**src/rtl/clock_pkg.sv**
```systemverilog
// Shared types and default timing constants for the time-of-day clock controller.
package clock_pkg;

  localparam logic [1:0] MODE_RUN     = 2'd0;
  localparam logic [1:0] MODE_SET_HR  = 2'd1;
  localparam logic [1:0] MODE_SET_MIN = 2'd2;

  typedef enum logic [1:0] {
    RUN     = MODE_RUN,
    SET_HR  = MODE_SET_HR,
    SET_MIN = MODE_SET_MIN
  } mode_t;

  // Defaults assume an 8 Hz and a 1 Hz tick.
  localparam int REPEAT_DLY_DEF  = 8;   // 1 s hold before auto-repeat
  localparam int REPEAT_RATE_DEF = 2;   // 4 Hz repeat
  localparam int BLINK_HALF_DEF  = 4;   // 1 Hz blink
  localparam int TIMEOUT_DEF     = 30;  // idle seconds before leaving a set mode

  // Mode button sequence: RUN -> SET_HR -> SET_MIN -> RUN.
  function automatic mode_t next_mode(input mode_t m);
    case (m)
      RUN:     next_mode = SET_HR;
      SET_HR:  next_mode = SET_MIN;
      default: next_mode = RUN;
    endcase
  endfunction

endpackage

```
**src/rtl/clock_mode_ctrl_btn_repeat.sv**
```systemverilog
// Rising-edge detect plus hold-to-repeat for a debounced button level.
// One pulse on press, then after REPEAT_DLY ticks held one pulse every
// REPEAT_RATE ticks. The pulse output is registered and one cycle wide.
module btn_repeat #(
  parameter int REPEAT_DLY  = 8,
  parameter int REPEAT_RATE = 2
) (
  input  logic clk,
  input  logic rst,
  input  logic btn,
  input  logic tick,
  input  logic clear,
  output logic btn_edge,
  output logic pulse
);

  localparam int CW = $clog2(REPEAT_DLY + REPEAT_RATE + 1);

  logic          prev_q, prev_d;
  logic [CW-1:0] cnt_q, cnt_d;
  logic          pulse_q, pulse_d;
  logic          held;
  logic          fire;

  assign btn_edge = btn & ~prev_q;
  // Counting only starts once the press has been seen for a full cycle.
  assign held     = btn & prev_q;
  assign pulse    = pulse_q;

  // Repeat counter: after the first repeat it loops between DLY and DLY+RATE.
  always_comb begin
    prev_d = btn;
    cnt_d  = cnt_q;
    fire   = 1'b0;
    if (clear || !btn) begin
      cnt_d = '0;
    end else if (held && tick) begin
      if (cnt_q == CW'(REPEAT_DLY + REPEAT_RATE - 1)) begin
        cnt_d = CW'(REPEAT_DLY);
        fire  = 1'b1;
      end else begin
        cnt_d = cnt_q + CW'(1);
        if (cnt_q == CW'(REPEAT_DLY - 1)) fire = 1'b1;
      end
    end
    pulse_d = ~clear & (btn_edge | fire);
  end

  // State registers.
  always_ff @(posedge clk or posedge rst) begin
    if (rst) begin
      prev_q  <= 1'b0;
      cnt_q   <= '0;
      pulse_q <= 1'b0;
    end else begin
      prev_q  <= prev_d;
      cnt_q   <= cnt_d;
      pulse_q <= pulse_d;
    end
  end

endmodule

```
**src/rtl/clock_mode_ctrl.sv**
```systemverilog
// Mode/enable controller for the 12-hour HH:MM:SS clock chain.
// Routes the 1 Hz tick and carries in RUN, drives single-step and repeat
// increments into the selected field in the set modes, and blinks that field.
module clock_mode_ctrl
  import clock_pkg::*;
#(
  parameter int REPEAT_DLY  = REPEAT_DLY_DEF,
  parameter int REPEAT_RATE = REPEAT_RATE_DEF,
  parameter int BLINK_HALF  = BLINK_HALF_DEF,
  parameter int TIMEOUT     = TIMEOUT_DEF
) (
  input  logic       clk,
  input  logic       rst,
  input  logic       tick_1hz,
  input  logic       tick_8hz,
  input  logic       btn_mode,
  input  logic       btn_inc,
  input  logic       sec_cy,
  input  logic       min_cy,
  output logic       sec_enb,
  output logic       min_enb,
  output logic       hr_enb,
  output logic       sec_clr,
  output logic       blank_hr,
  output logic       blank_min,
  output logic [1:0] mode
);

  localparam int TW = $clog2(TIMEOUT + 1);
  localparam int BW = $clog2(BLINK_HALF + 1);

  mode_t         mode_q, mode_d;
  logic          mode_prev_q, mode_prev_d;
  logic [TW-1:0] timeout_q, timeout_d;
  logic [BW-1:0] blink_cnt_q, blink_cnt_d;
  logic          phase_q, phase_d;
  logic          sec_clr_q, sec_clr_d;

  logic mode_edge;
  logic inc_edge;
  logic inc_pulse;
  logic in_set;
  logic timeout_hit;
  logic mode_chg;
  logic rep_clear;

  assign mode_edge = btn_mode & ~mode_prev_q;
  assign in_set    = (mode_q != RUN);
  // The timeout fires on the tick that would bring the count to TIMEOUT.
  assign timeout_hit = in_set & tick_1hz & (timeout_q == TW'(TIMEOUT - 1));
  assign mode_chg  = (mode_d != mode_q);
  // Holding the repeat logic clear in RUN keeps btn_inc fully ignored there,
  // and clearing on a mode change drops an inc edge that coincides with it.
  assign rep_clear = mode_chg | ~in_set;

  btn_repeat #(
    .REPEAT_DLY  (REPEAT_DLY),
    .REPEAT_RATE (REPEAT_RATE)
  ) u_inc (
    .clk      (clk),
    .rst      (rst),
    .btn      (btn_inc),
    .tick     (tick_8hz),
    .clear    (rep_clear),
    .btn_edge (inc_edge),
    .pulse    (inc_pulse)
  );

  // Mode FSM: a timeout outranks the mode button so both land in RUN.
  always_comb begin
    mode_prev_d = btn_mode;
    mode_d      = mode_q;
    if (timeout_hit) begin
      mode_d = RUN;
    end else if (mode_edge) begin
      mode_d = next_mode(mode_q);
    end
    sec_clr_d = (mode_q == SET_MIN) && (mode_d == RUN);
  end

  // Idle timeout: restarted by any button edge or mode change.
  always_comb begin
    timeout_d = timeout_q;
    if (mode_chg || mode_edge || inc_edge) begin
      timeout_d = '0;
    end else if (in_set && tick_1hz) begin
      timeout_d = timeout_q + TW'(1);
    end
  end

  // Blink phase: toggles every BLINK_HALF 8 Hz ticks, restarts dark-free on mode change.
  always_comb begin
    blink_cnt_d = blink_cnt_q;
    phase_d     = phase_q;
    if (mode_chg) begin
      blink_cnt_d = '0;
      phase_d     = 1'b0;
    end else if (in_set && tick_8hz) begin
      if (blink_cnt_q == BW'(BLINK_HALF - 1)) begin
        blink_cnt_d = '0;
        phase_d     = ~phase_q;
      end else begin
        blink_cnt_d = blink_cnt_q + BW'(1);
      end
    end
  end

  // State registers.
  always_ff @(posedge clk or posedge rst) begin
    if (rst) begin
      mode_q      <= RUN;
      mode_prev_q <= 1'b0;
      timeout_q   <= '0;
      blink_cnt_q <= '0;
      phase_q     <= 1'b0;
      sec_clr_q   <= 1'b0;
    end else begin
      mode_q      <= mode_d;
      mode_prev_q <= mode_prev_d;
      timeout_q   <= timeout_d;
      blink_cnt_q <= blink_cnt_d;
      phase_q     <= phase_d;
      sec_clr_q   <= sec_clr_d;
    end
  end

  // Enable muxing: RUN passes the tick and carries straight through.
  always_comb begin
    sec_enb = 1'b0;
    min_enb = 1'b0;
    hr_enb  = 1'b0;
    if (!rst) begin
      case (mode_q)
        RUN: begin
          sec_enb = tick_1hz;
          min_enb = sec_cy;
          hr_enb  = min_cy;
        end
        SET_HR:  hr_enb  = inc_pulse;
        SET_MIN: min_enb = inc_pulse;
        default: ;
      endcase
    end
  end

  assign sec_clr   = sec_clr_q;
  assign blank_hr  = (mode_q == SET_HR)  & phase_q & ~btn_inc;
  assign blank_min = (mode_q == SET_MIN) & phase_q & ~btn_inc;
  assign mode      = mode_q;

endmodule
```
**config.mk**
```make
export PLATFORM = asap7
export DESIGN_NAME = clock_mode_ctrl
export DESIGN_NICKNAME = d
export VERILOG_FILES = /design/src/rtl/clock_pkg.sv /design/src/rtl/clock_mode_ctrl_btn_repeat.sv /design/src/rtl/clock_mode_ctrl.sv
export SDC_FILE = /design/constraint.sdc
export NUM_CORES = 1
export LEC_CHECK = 0
export BUFFER_PORTS_ARGS = -buffer_cell BUFx3_ASAP7_75t_R
export CAP_MARGIN = 20
export CORE_UTILIZATION = 54
export CORNER = TC
export DETAILED_ROUTE_END_ITERATION = 8
export MAX_ROUTING_LAYER = M5
export PLACE_DENSITY = 0.77
export SYNTH_ARGS = -nofsm -noshare
export SYNTH_HDL_FRONTEND = slang
export SYNTH_SLANG_ARGS = --single-unit
```
**constraint.sdc**
```tcl
# times in ps, capacitances in fF
create_clock -name clk -period 320 [get_ports clk]
set_input_delay 48 -clock clk [delete_from_list [all_inputs] [get_ports clk]]
set_output_delay 48 -clock clk [all_outputs]
set_load 2 [all_outputs]
```
# Word level (Yosys, flattened, before mapping)
# Cells that the tools add are included.
[word_totals] latch_bits=0 output_inout_bits=8 regBits=19 mem_bits_ro=0 mem_bits_rw=0 mem_count=0 inputBits=8 elab_cells=77
[op_classes] n_lt_le_gt_ge=0 n_eq_ne=7 muxes=24 add_sub_neg=3 bitwise_logic=18 reduce_logical=16 shifts=0 div=0 multipliers=0
[op_table] op="$mux W4" n=3
[op_table] op="$mux W1" n=11
[op_table] op="$and A1 B1 Y1" n=10
[op_table] op="$mux W5" n=2
[op_table] op="$reduce_bool A2 Y1" n=5
[op_table] op="$mux W3" n=3
[op_table] op="$not A1 Y1" n=6
[op_table] op="$add A5 B1 Y5 const B" n=1
[op_table] op="$eq A5 B5 Y1 const B" n=1
[op_table] op="$add A4 B1 Y4 const B" n=1
[op_table] op="$eq A4 B3 Y1 const B" n=1
[op_table] op="$eq A4 B4 Y1 const B" n=1
[op_table] op="$logic_and A1 B1 Y1" n=4
[op_table] op="$logic_not A2 Y1" n=2
[op_table] op="$mux W2" n=2
[op_table] op="$pmux W1 S2" n=2
[op_table] op="$pmux W2 S2" n=1
[op_table] op="$add A3 B1 Y3 const B" n=1
[op_table] op="$eq A3 B2 Y1 const B" n=1
[op_table] op="$logic_or A1 B1 Y1" n=3
[op_table] op="$eq A2 B1 Y1 const B" n=1
[op_table] op="$eq A2 B2 Y1 const B" n=1
[op_table] op="$ne A2 B2 Y1" n=1
[op_table] op="$or A1 B1 Y1" n=2
[op_table] op="2 further kinds" n=2

# Longest topological paths before layout
# Gate-level depths: netlist (run 1).
[logic_depth] ltp_word=10 depth_mapped=5 depth_no_buf=4

# Cells and area by module
# From an unflattened synthesis (run 1), not the netlist that was laid out.
[hier_totals] cells_unflattened=109 hier_area_um2=15.236
[modules_own_cells] module="clock_mode_ctrl" seq_area_each_um2=4.928 cells_per_inst=77 area_per_inst_um2=10.687 n_inst=1
[modules_own_cells] module="btn_repeat" seq_area_each_um2=2.274 cells_per_inst=32 area_per_inst_um2=4.549 n_inst=1

# Worst setup path after synthesis (run 1)
# OpenSTA, ideal clock, no wires.
[synth_path] kind="reg2reg" start="register mode_q[1] (netlist: mode[1])" end="register sec_clr_q (netlist: sec_clr)" setup_slack_ps=77.2 period_less_slack_ps=242.8 t_arrival_ps=217.0 path_buffers=1 required_ps=294.2 setup_time_ps=25.8 path_stages_with_launch=6 cell_sequence="DFFASRHQNx1 BUFx6f AND2x4 OR5x1 OA21x2 NOR3x1"
[synth_between] elab_chain_cells=6 word_cells_on_any_way=11 classes_between="2 x eq/ne; 3 x mux; 2 x bitwise; 4 x reduce/logical"
[synth_rtl] item="start: declaration" line_no="clock_mode_ctrl.sv:32" source="mode_t mode_q, mode_d;"
[synth_rtl] item="start signal: assignment" line_no="clock_mode_ctrl.sv:118" source="mode_q <= mode_d;"
[synth_rtl] item="$eq A2 B1 Y1 (tied with other cells)" line_no="clock_pkg.sv:22" source="case (m)"
[synth_rtl] item="$pmux W2 S2 or $and A1 B1 Y1 (tied branches)" line_no="clock_pkg.sv:22, clock_mode_ctrl.sv:50"
[synth_rtl] item="$mux W2 or $and A1 B1 Y1 (tied branches)" line_no="clock_mode_ctrl.sv:75, clock_mode_ctrl.sv:50"
[synth_rtl] item="$mux W2" line_no="clock_mode_ctrl.sv:73" source="if (timeout_hit) begin"
[synth_rtl] item="$logic_not A2 Y1" line_no="clock_mode_ctrl.sv:78" source="sec_clr_d = (mode_q == SET_MIN) && (mode_d == RUN);"
[synth_rtl] item="$logic_and A1 B1 Y1 *" line_no="clock_mode_ctrl.sv:78"
[synth_rtl] item="net sec_clr_d" line_no="clock_mode_ctrl.sv:37" source="logic sec_clr_q, sec_clr_d;"
[synth_rtl] item="end signal: assignment" line_no="clock_mode_ctrl.sv:123" source="sec_clr_q <= sec_clr_d;"
[synth_rtl] item="end: declaration" line_no="clock_mode_ctrl.sv:37"
# Mark *: on every way through the listed nets, which the timed path passes. The rest lies on a longest branch.
# A chain may end at the register's enable or synchronous reset.

# Final worst setup path (run 1)
[layout_path] start="register mode_q[0] (netlist: mode[0])" end="output port blank_hr"
[layout_between] elab_chain_cells=3
[layout_rtl] item="$eq A2 B1 Y1" line_no="clock_mode_ctrl.sv:147" source="assign blank_hr = (mode_q == SET_HR) & phase_q & ~btn_inc;"
[layout_rtl] item="$and A1 B1 Y1 (2 in series)" line_no="clock_mode_ctrl.sv:147"
[layout_rtl] item="end: declaration" line_no="clock_mode_ctrl.sv:24" source="output logic blank_hr,"
# No other way between the ends.

==> out/results.txt, run 1 <==
Largest net degree at the start of global routing: 13
XOR/XNOR share of the synthesized area: 0.0529
Post-cts resize count: 0
Fraction of registers with async set/reset: 1.00
Worst setup path startpoint: mode[0]$_DFF_PP0_
Initial core utilization: 0.564
Via count: 1030
Average wire per standard cell: 1.36 um
CTS tree: done
Initial drt markers: 23
Pins Over Slew Limit: 0
DRT M2 WL: 86 um
Top cells by area, synth: DFFASRHQNx1 48%, AND3x1 6.4%, OA21x2 5.4%
Post-synthesis simple-gate area fraction: 0.288
Synth top area share: 0.475
WP data arrival: 225 ps
Detailed-placement wirelength estimate: 199 um
Drt pass-1 iters: 2
Critical path class: flop to primary output
Seq cells post-synth: 19
Fillers: 143
Die X-Extent: 7.30 um
Slowest-stage cell, CP: DFFASRHQNx1
RSZ-0062 raised after global routing: no
Cts bufs inserted: 3
Clock Latency Late Sink: 46 ps
RR Startpoint: mode[0]$_DFF_PP0_
Worst-path clk slew: 34 ps
Routed wl M4: 19 um
Die H: 7.30 um
Ys flop type: DFFASRHQNx1
Post-synthesis cell area: 15.1 sq um
Worst Path Buf+Inv: 2
Total die area: 53.2 sq um
F_max: 3.66 GHz
Worst Path Required: 272 ps
Mapped Cells: 103
Lkg Pwr: 13.6 nW
GRT Residual Overflow: 0
Slew at the pin closest to its max-slew limit: 95.5 ps
CP Launch Type: flop
Max stage delay on crit path: 90 ps
Area leader, netlist: DFFASRHQNx1
M3 wire len: 132 um
Post-synthesis sequential area ratio: 0.475
Port bufs: 15
Yosys warns: 1
Worst rel slew slack: 0.702
Vias in the first global route: 1037
CTS Sinks: 19
Fin crit share: 0.854
Clk buf depth: 2
Vias per cell: 5.72
Post-layout minimum cycle time: 273 ps
Main combinational cell family by area after synthesis: simple AND/OR/NAND/NOR gates
Fraction of layout cells with a size suffix above 1: 0.366
Most frequent cells after synthesis: 19 x DFFASRHQNx1, 14 x INVx1, 11 x AND3x1
GR Util All Layers: 0.0833
Run status: finished clean
Root buffer cell: BUFx2
Fin. Hold Viols: 0
DRC viols: 0
Final setup fails: 0
Number of unique standard cell types used by synthesis: 24
Routed WL: 245 um
Pwr dens: 8850 mW/mm^2
Crit-path cells: INVx1 > AND3x1 > BUFx3
Count leader, synth: DFFASRHQNx1
Adder-cell share of the synthesized area: 0
Placement Rows: 19
Max IR drop VDD: 0.00465 V
Compound-Gate Fraction of Synth Area: 0.123
CP Max Fanout: 7
Routed Antenna Nets: 0
I/O pins: 16
Crit path max-delay family: flip-flops
First-pass GRT wire length: 429 um
Max Cap Viol: 0
Core Box Area: 26.9 sq um
Synthesized area per cell: 0.147 sq um
Critical path endpoint category: primary output
Setup_tns: 0 ps
Final Total Pwr: 0.167 mW
Gpl congestion: 0.531
Worst min-delay path class: primary input to asynchronous set/reset pin
Syn-to-layout area delta: 24.3%
Nets: 151
Ant diodes: 0
Setup Skew: 3.86 ps
H-tree Lvls: 1
[final timing paths]
kind | end | slack [ps] | cells after the start
max in group asynchronous | phase_q$_DFFE_PP0P_ | 233 | 3
worst max-delay path | blank_hr | 47 | 3
worst max register to register | sec_clr$_DFF_PP0_ | 56 | 4
min in group clk | mode_prev_q$_DFF_PP0_ | 16 | 2
worst min register to register | blink_cnt_q[2]$_DFFE_PP0P_ | 64 | 2
worst min-delay path | timeout_q[4]$_DFFE_PP0P_ | 13 | 2
[cells by family after synthesis]
kind of cell | Yosys count
and+or+nand+nor | 44
AOI/OAI and AO/OA | 18
xor gates and xnor gates | 5
buffers and inverters | 16
DFF | 19
other | 1
[power breakdown]
| group | internal (mW) | switching (mW) |
|---|---|---|
| Clock | 0.0228 | 0.0219 |
| Sequential | 0.0582 | 0.00907 |
| Combinational | 0.0282 | 0.0264 |
| Total | 0.109 | 0.0575 |
[through the flow]
step | setup WS (ps) | std cells | area (sq um) | hold slack (ps) | util
6_report | 46.6 | 180 | 18.8 | 13.5 | 0.701
5_1_grt | 38.7 | 180 | 18.8 | 12.7 | 0.701
3_5_place_dp | 58.2 | 174 | 18.3 | 54.3 | 0.680
3_3_place_gp | 62.0 | 174 | 18.3 | 54.0 | 0.680
4_1_cts | 45.4 | 180 | 18.8 | 14.1 | 0.701
2_1_floorplan | 77.2 | 121 | 15.9 | 37.6 | -
[sequential cells by signal (all words and copies together), names as in the netlist]
signal,count
u_inc.prev_q,1
phase_q,1
mode_prev_q,1
sec_clr,1
blink_cnt_q,3
mode,2
u_inc.pulse,1
timeout_q,5
u_inc.cnt_q,4
[cell usage in the layout (no fill, tap or decap)]
| master | count |
|---|---|
| TIEHIx1 | 19 |
| AND2x4 | 4 |
| OR3x1 | 4 |
| OA211x2 | 3 |
| OR2x2 | 2 |
| OA21x2 | 8 |
| OAI21x1 | 3 |
| AND2x2 | 3 |
| AND3x1 | 11 |
| BUFx10 | 1 |
| BUFx3 | 17 |
| NAND2x1 | 5 |
| OR5x1 | 2 |
| AO21x1 | 4 |
| NOR2x1 | 3 |
| XOR2x2 | 2 |
| AND3x2 | 4 |
| AND5x1 | 1 |
| DFFASRHQNx1 | 19 |
| XNOR2x2 | 3 |
| BUFx2 | 5 |
| AND4x1 | 2 |
| INVx1 | 14 |
| OR4x1 | 2 |
| NOR3x1 | 1 |
[repair_timing]
item                                   CTS  global route
hold buffers                             2             0
endpoints found under the hold margin    2             0
setup buffers                            0             0
setup endpoints to repair                0             0
[layer usage]
layer | global-route usage | part of all wire | vias to the layer above
M6 | - | 0 | 0
M3 | 0.137 | 0.54 | 54
M5 | 0.0208 | 0.024 | 0
M7 | - | 0 | -
M2 | 0.134 | 0.35 | 560
M1 | - | - | 408
M4 | 0.0187 | 0.078 | 8
[layout make-up]
| cell class | count | area, sq um | share of cell area |
|---|---|---|---|
| Sequential cell | 19 | 7.20 | 0.382 |
| Multi-Input combinational cell | 67 | 7.03 | 0.373 |
| Timing Repair Buffer | 19 | 1.63 | 0.0867 |
| Tap cell | 38 | 1.11 | 0.0588 |
| Tie cell | 19 | 0.831 | 0.0441 |
| Inverter | 14 | 0.612 | 0.0325 |
| Clock buffer | 4 | 0.423 | 0.0224 |
(Power assumes the default switching activity.)
==> run 2: changes to the inputs <==
Settings changed: BUFFER_PORTS_ARGS -buffer_cell BUFx3_ASAP7_75t_R to not set, DONT_BUFFER_PORTS set to 1, PLACE_DENSITY 0.77 to 0.72, REMOVE_ABC_BUFFERS set to 1.
==> out/results.txt, run 2 (synthesis results as in run 1) <==
F_max: 3.72 GHz (was 3.66 GHz)
Max IR drop VDD: 0.00412 V (was 0.00465 V)
Multi-input logic area: 7.03 sq um (unchanged)
Crit-path cells: INVx1 > AND3x1 (was INVx1 > AND3x1 > BUFx3)
Setup_tns: 0 ps (unchanged)
Largest net degree at the start of global routing: 13 (unchanged)
Vias in the first global route: 945 (was 1037)
Pre-CTS WS: 57.0 ps (was 58.2 ps)
Pwr dens: 8420 mW/mm^2 (was 8850 mW/mm^2)
Fraction of layout cells with a size suffix above 1: 0.308 (was 0.366)
Post-CTS setup buffer count: 0 (unchanged)
Critical path class: flop to primary output (unchanged)
R2R Setup Slk: 54 ps (was 56 ps)
Core Box Area: 26.9 sq um (unchanged)
First-pass GRT wire length: 420 um (was 429 um)
CTS tree: done (unchanged)
Port bufs: 0 (was 15)
Routed Antenna Nets: 0 (unchanged)
Initial drt markers: 17 (was 23)
DRC viols: 0 (unchanged)
Pins Over Slew Limit: 0 (unchanged)
Worst rel slew slack: 0.726 (was 0.702)
GR Util All Layers: 0.0824 (was 0.0833)
Worst-path clk slew: 31 ps (was 34 ps)
Worst min-delay path class: primary input to asynchronous set/reset pin (unchanged)
Via count: 997 (was 1030)
Setup Skew: 4.06 ps (was 3.86 ps)
Detailed-placement wirelength estimate: 195 um (was 199 um)
CTS Sinks: 19 (unchanged)
H-tree Lvls: 1 (unchanged)
Clock Latency Late Sink: 45 ps (was 46 ps)
I/O pins: 16 (unchanged)
Syn-to-layout area delta: 16.3% (was 24.3%)
GRT Residual Overflow: 0 (unchanged)
Final setup fails: 0 (unchanged)
Clk buf depth: 2 (unchanged)
WP data arrival: 221 ps (was 225 ps)
Slew at the pin closest to its max-slew limit: 87.6 ps (was 95.5 ps)
Die H: 7.30 um (unchanged)
Critical path endpoint category: primary output (unchanged)
Nets: 139 (was 151)
Total die area: 53.2 sq um (unchanged)
Fillers: 147 (was 143)
Max stage delay on crit path: 89 ps (was 90 ps)
Cell area after layout: 17.6 sq um (was 18.8 sq um)
Cts bufs inserted: 3 (unchanged)
Max FFs per register: 5 (unchanged)
Post-layout minimum cycle time: 269 ps (was 273 ps)
Placement Rows: 19 (unchanged)
Slowest-stage cell, CP: DFFASRHQNx1 (unchanged)
Hold Slack: 15.0 ps (was 13.5 ps)
Placed Instance Area: 17.0 sq um (was 18.3 sq um)
Fin. Hold Viols: 0 (unchanged)
CP Launch Type: flop (unchanged)
Vias per cell: 5.93 (was 5.72)
Largest registers: timeout_q (5), u_inc.cnt_q (4), blink_cnt_q (3) (unchanged)
Max Cap Viol: 0 (unchanged)
Final worst setup slack: 51.0 ps (was 46.6 ps)
Ant diodes: 0 (unchanged)
Gpl congestion: 0.510 (was 0.531)
CP Max Fanout: 7 (unchanged)
Worst Path Required: 272 ps (about the same)
Most frequent cells in the layout: 19 x DFFASRHQNx1, 19 x TIEHIx1, 14 x INVx1, 11 x AND3x1, 9 x BUFx2 (was 19 x DFFASRHQNx1, 19 x TIEHIx1, 17 x BUFx3, 14 x INVx1, 11 x AND3x1)
Die X-Extent: 7.30 um (unchanged)
Root buffer cell: BUFx2 (unchanged)
RSZ-0062 raised after global routing: no (unchanged)
Average wire per standard cell: 1.49 um (was 1.36 um)
Fin crit share: 0.841 (was 0.854)
Top reg by flops: timeout_q (unchanged)
Drt pass-1 iters: 2 (unchanged)
Initial core utilization: 0.564 (unchanged)
Routed WL: 251 um (was 245 um)
Run status: finished clean (unchanged)
Reg area: 7.20 sq um (unchanged)
Lkg Pwr: 11.5 nW (was 13.6 nW)
[run 2: worst paths after layout]
check,startpoint,to,cells after the start
max in group asynchronous,rst,blink_cnt_q[2]$_DFFE_PP0P_,3
hold reg to reg,blink_cnt_q[2]$_DFFE_PP0P_,blink_cnt_q[2]$_DFFE_PP0P_,2
setup / recovery,mode[0]$_DFF_PP0_,blank_hr,2
hold / removal,rst,u_inc.cnt_q[2]$_DFFE_PP0P_,2
min in group clk,btn_inc,u_inc.prev_q$_DFF_PP0_,2
setup reg to reg,mode[0]$_DFF_PP0_,sec_clr$_DFF_PP0_,4
[run 2: per-layer routing]
metal / GRT usage / vias to the layer above / wire (um)
M7: - / - / 0
M5: 0.0150 / 0 / 6
M4: 0.0268 / 7 / 34
M2: 0.139 / 556 / 89
M3: 0.128 / 50 / 121
M6: - / 0 / 0
M1: - / 384 / -
[run 2: worst max-delay path: cells and delay by family (launching register included)]
family        cells  cell delay [ps]
buf+inv           1               46
flops             1               89
simple gates      1               41
[run 2: where the power goes]
| group | total, mW | leakage, nW | internal [mW] | switching, mW |
|---|---|---|---|---|
| registers | 0.0674 | 2.93 | 0.0583 | 0.00912 |
| clock network | 0.0330 | 0.273 | 0.0128 | 0.0202 |
| logic | 0.0480 | 8.35 | 0.0230 | 0.0250 |
| total | 0.148 | 11.5 | 0.0940 | 0.0543 |
[run 2: layout make-up]
type	count	share of cell area
repair buffers	7	0.0306
multi-input cells	67	0.399
tie cells	19	0.0472
clock buffers	4	0.0166
well taps	38	0.0629
inverters	14	0.0348
flip-flops and latches	19	0.409
[run 2: what timing repair did]
| item | in CTS | in global routing |
|---|---|---|
| gates resized for setup | 0 | 0 |
| hold buffers | 5 | 0 |
| hold endpoints to repair | 9 | 0 |
[run 2: per-stage QoR]
stage	power [mW]	utilization	instances
3_3_place_gp	0.115	0.631	159
2_1_floorplan	0.109	-	119
6_report	0.148	0.655	168
5_1_grt	0.154	0.655	168
4_1_cts	0.149	0.655	168
3_5_place_dp	0.116	0.631	159
==> run 3: changes to the inputs <==
Settings changed: PLACE_DENSITY 0.72 to 0.74.
Clock period 320 ps to 230 ps, I/O delays scaled along.
==> out/results.txt, run 3 (synthesis results as in run 1) <==
Gpl congestion: 0.512 (was 0.510)
Max IR drop VDD: 0.00621 V (was 0.00412 V)
R2R depth: 6 (was 4)
Detailed-placement wirelength estimate: 198 um (was 195 um)
Worst-path clk slew: 33 ps (was 31 ps)
Initial drt markers: 34 (was 17)
Die X-Extent: 7.30 um (unchanged)
Routed Antenna Nets: 0 (unchanged)
Flop pwr share: 0.348 (was 0.454)
Setup Skew: 4.01 ps (was 4.06 ps)
Multi-input logic area: 7.39 sq um (was 7.03 sq um)
Via count: 1085 (was 997)
Final worst setup slack: -12.5 ps (was 51.0 ps)
Cts bufs inserted: 3 (unchanged)
Fin. Hold Viols: 0 (unchanged)
Critical path endpoint category: primary output (unchanged)
CP Launch Type: flop (unchanged)
Initial core utilization: 0.564 (unchanged)
Die H: 7.30 um (unchanged)
Vias in the first global route: 1060 (was 945)
CP endpoint: hr_enb (was blank_hr)
I/O pins: 16 (unchanged)
Clk buf depth: 2 (unchanged)
F_max: 4.12 GHz
GR Util All Layers: 0.0940 (was 0.0824)
RSZ-0062 raised after global routing: yes (was no)
Root buffer cell: BUFx2 (unchanged)
Fraction of layout cells with a size suffix above 1: 0.436 (was 0.308)
Core Box Area: 26.9 sq um (unchanged)
Reg area: 7.20 sq um (unchanged)
Top reg by flops: timeout_q (unchanged)
Vias per cell: 5.80 (was 5.93)
Slew at the pin closest to its max-slew limit: 56.1 ps (was 87.6 ps)
Placement Rows: 19 (unchanged)
Worst rel slew slack: 0.825 (was 0.726)
Syn-to-layout area delta: 32.6% (was 16.3%)
Worst setup path startpoint: mode[0]$_DFF_PP0_ (unchanged)
Nets: 158 (was 139)
Hold Slack: 9.83 ps (was 15.0 ps)
Total die area: 53.2 sq um (unchanged)
Run status: complete, but fails checks (was finished clean)
Lkg Pwr: 15.2 nW (was 11.5 nW)
Fin crit share: 1.05
DRC viols: 0 (unchanged)
Worst reg2reg endpoint: timeout_q[4]$_DFFE_PP0P_ (was sec_clr$_DFF_PP0_)
WP data arrival: 208 ps (was 221 ps)
Pins Over Slew Limit: 0 (unchanged)
Drt pass-1 iters: 3 (was 2)
Port bufs: 0 (unchanged)
CP Max Fanout: 4 (was 7)
Max Cap Viol: 0 (unchanged)
Fillers: 152 (was 147)
Largest registers: timeout_q (5), u_inc.cnt_q (4), blink_cnt_q (3) (unchanged)
RR Startpoint: mode[0]$_DFF_PP0_ (unchanged)
Post-layout minimum cycle time: 243 ps
Routed WL: 286 um (was 251 um)
Worst min-delay path class: primary input to flop (was primary input to asynchronous set/reset pin)
Internal Pwr Total: 0.174 mW (was 0.0940 mW)
Max FFs per register: 5 (unchanged)
Worst Path Required: 196 ps (was 272 ps)
Most frequent cells in the layout: 19 x DFFASRHQNx1, 19 x TIEHIx1, 12 x INVx1, 12 x BUFx2, 11 x BUFx3 (was 19 x DFFASRHQNx1, 19 x TIEHIx1, 14 x INVx1, 11 x AND3x1, 9 x BUFx2)
CTS tree: done (unchanged)
Largest net degree at the start of global routing: 12 (was 13)
Clock Latency Late Sink: 47 ps (was 45 ps)
Average wire per standard cell: 1.53 um (was 1.49 um)
First-pass GRT wire length: 472 um (was 420 um)
Pwr dens: 13100 mW/mm^2 (was 8420 mW/mm^2)
Ant diodes: 0 (unchanged)
Setup_tns: -67.1 ps (was 0 ps)
H-tree Lvls: 1 (unchanged)
Critical path class: flop to primary output (unchanged)
Sw Ratio: 0.337 (was 0.366)
Failing checks: setup timing
Comb power frac: 0.416 (was 0.323)
GRT Residual Overflow: 0 (unchanged)
Sw power: 0.0885 mW (was 0.0543 mW)
Clock share of power: 0.236 (was 0.222)
CTS Sinks: 19 (unchanged)
R2R Setup Slk: -9 ps (was 54 ps)
Final setup fails: 11 (was 0)
-- run 3: worst max-delay path, cell delays in order (launching register included) --
cell and delay [ps]:
DFFASRHQNx1 67, BUFx3 28, BUFx6f 19, AO21x1 17
AND3x2 31
-- run 3: layer usage --
layer | part of all wire | routed length (um) | GRT usage | up-vias
M1 | - | - | - | 422
M6 | 0 | 0 | - | 0
M2 | 0.37 | 107 | 0.150 | 599
M5 | 0.017 | 5 | 0.0224 | 0
M7 | 0 | 0 | - | -
M4 | 0.094 | 27 | 0.0252 | 11
M3 | 0.51 | 145 | 0.154 | 53
-- run 3: per-stage QoR --
stage / setup WS, ps / area, sq um / cells / util / total power, mW
after floorplan: -30.0 / 15.7 / 119 / - / 0.151
after global placement: 6.69 / 17.6 / 166 / 0.656 / 0.170
after detailed placement: 2.98 / 17.6 / 166 / 0.656 / 0.171
after CTS: -9.41 / 19.8 / 185 / 0.738 / 0.258
after global routing: -19.5 / 20.1 / 187 / 0.748 / 0.271
final: -12.5 / 20.1 / 187 / 0.748 / 0.263
-- run 3: repair_timing --
item                                    in CTS  in global routing
hold buffers                                 7                  2
endpoints found under the hold margin        3                  2
resized for setup                           13                  3
setup buffers                                8                  0
pin swaps                                   11                  9
endpoints found under the setup margin       5                 18
-- run 3: power by group through the flow --
stage | registers [mW] | logic, mW | clock network (mW)
finish | 0.0914 | 0.109 | 0.0621
global route | 0.0921 | 0.113 | 0.0654
CTS | 0.0911 | 0.104 | 0.0627
detailed placement | 0.0938 | 0.0768 | 0
global placement | 0.0935 | 0.0762 | 0
floorplan | 0.0969 | 0.0546 | 0
-- run 3: final cells by class --
cell class | instances | share of cell area
tie cells | 19 | 0.0414
well taps | 38 | 0.0552
multi-input cells | 67 | 0.368
inverters | 14 | 0.0319
repair buffers | 26 | 0.124
clock buffers | 4 | 0.0210
flip-flops and latches | 19 | 0.358
-- run 3: worst min path at each step --
| stage | slack (ps) | cells past startpoint | startpoint | to |
|---|---|---|---|---|
| 2_1_floorplan | 24 | 0 | btn_mode | mode_prev_q$_DFF_PP0_ |
| 3_3_place_gp | 24 | 0 | btn_mode | mode_prev_q$_DFF_PP0_ |
| 3_5_place_dp | 24 | 0 | btn_mode | mode_prev_q$_DFF_PP0_ |
| 4_1_cts | 1 | 2 | btn_inc | u_inc.prev_q$_DFF_PP0_ |
| 5_1_grt | 7 | 3 | tick_8hz | blink_cnt_q[0]$_DFFE_PP0P_ |
| 6_report | 10 | 3 | tick_8hz | blink_cnt_q[0]$_DFFE_PP0P_ |
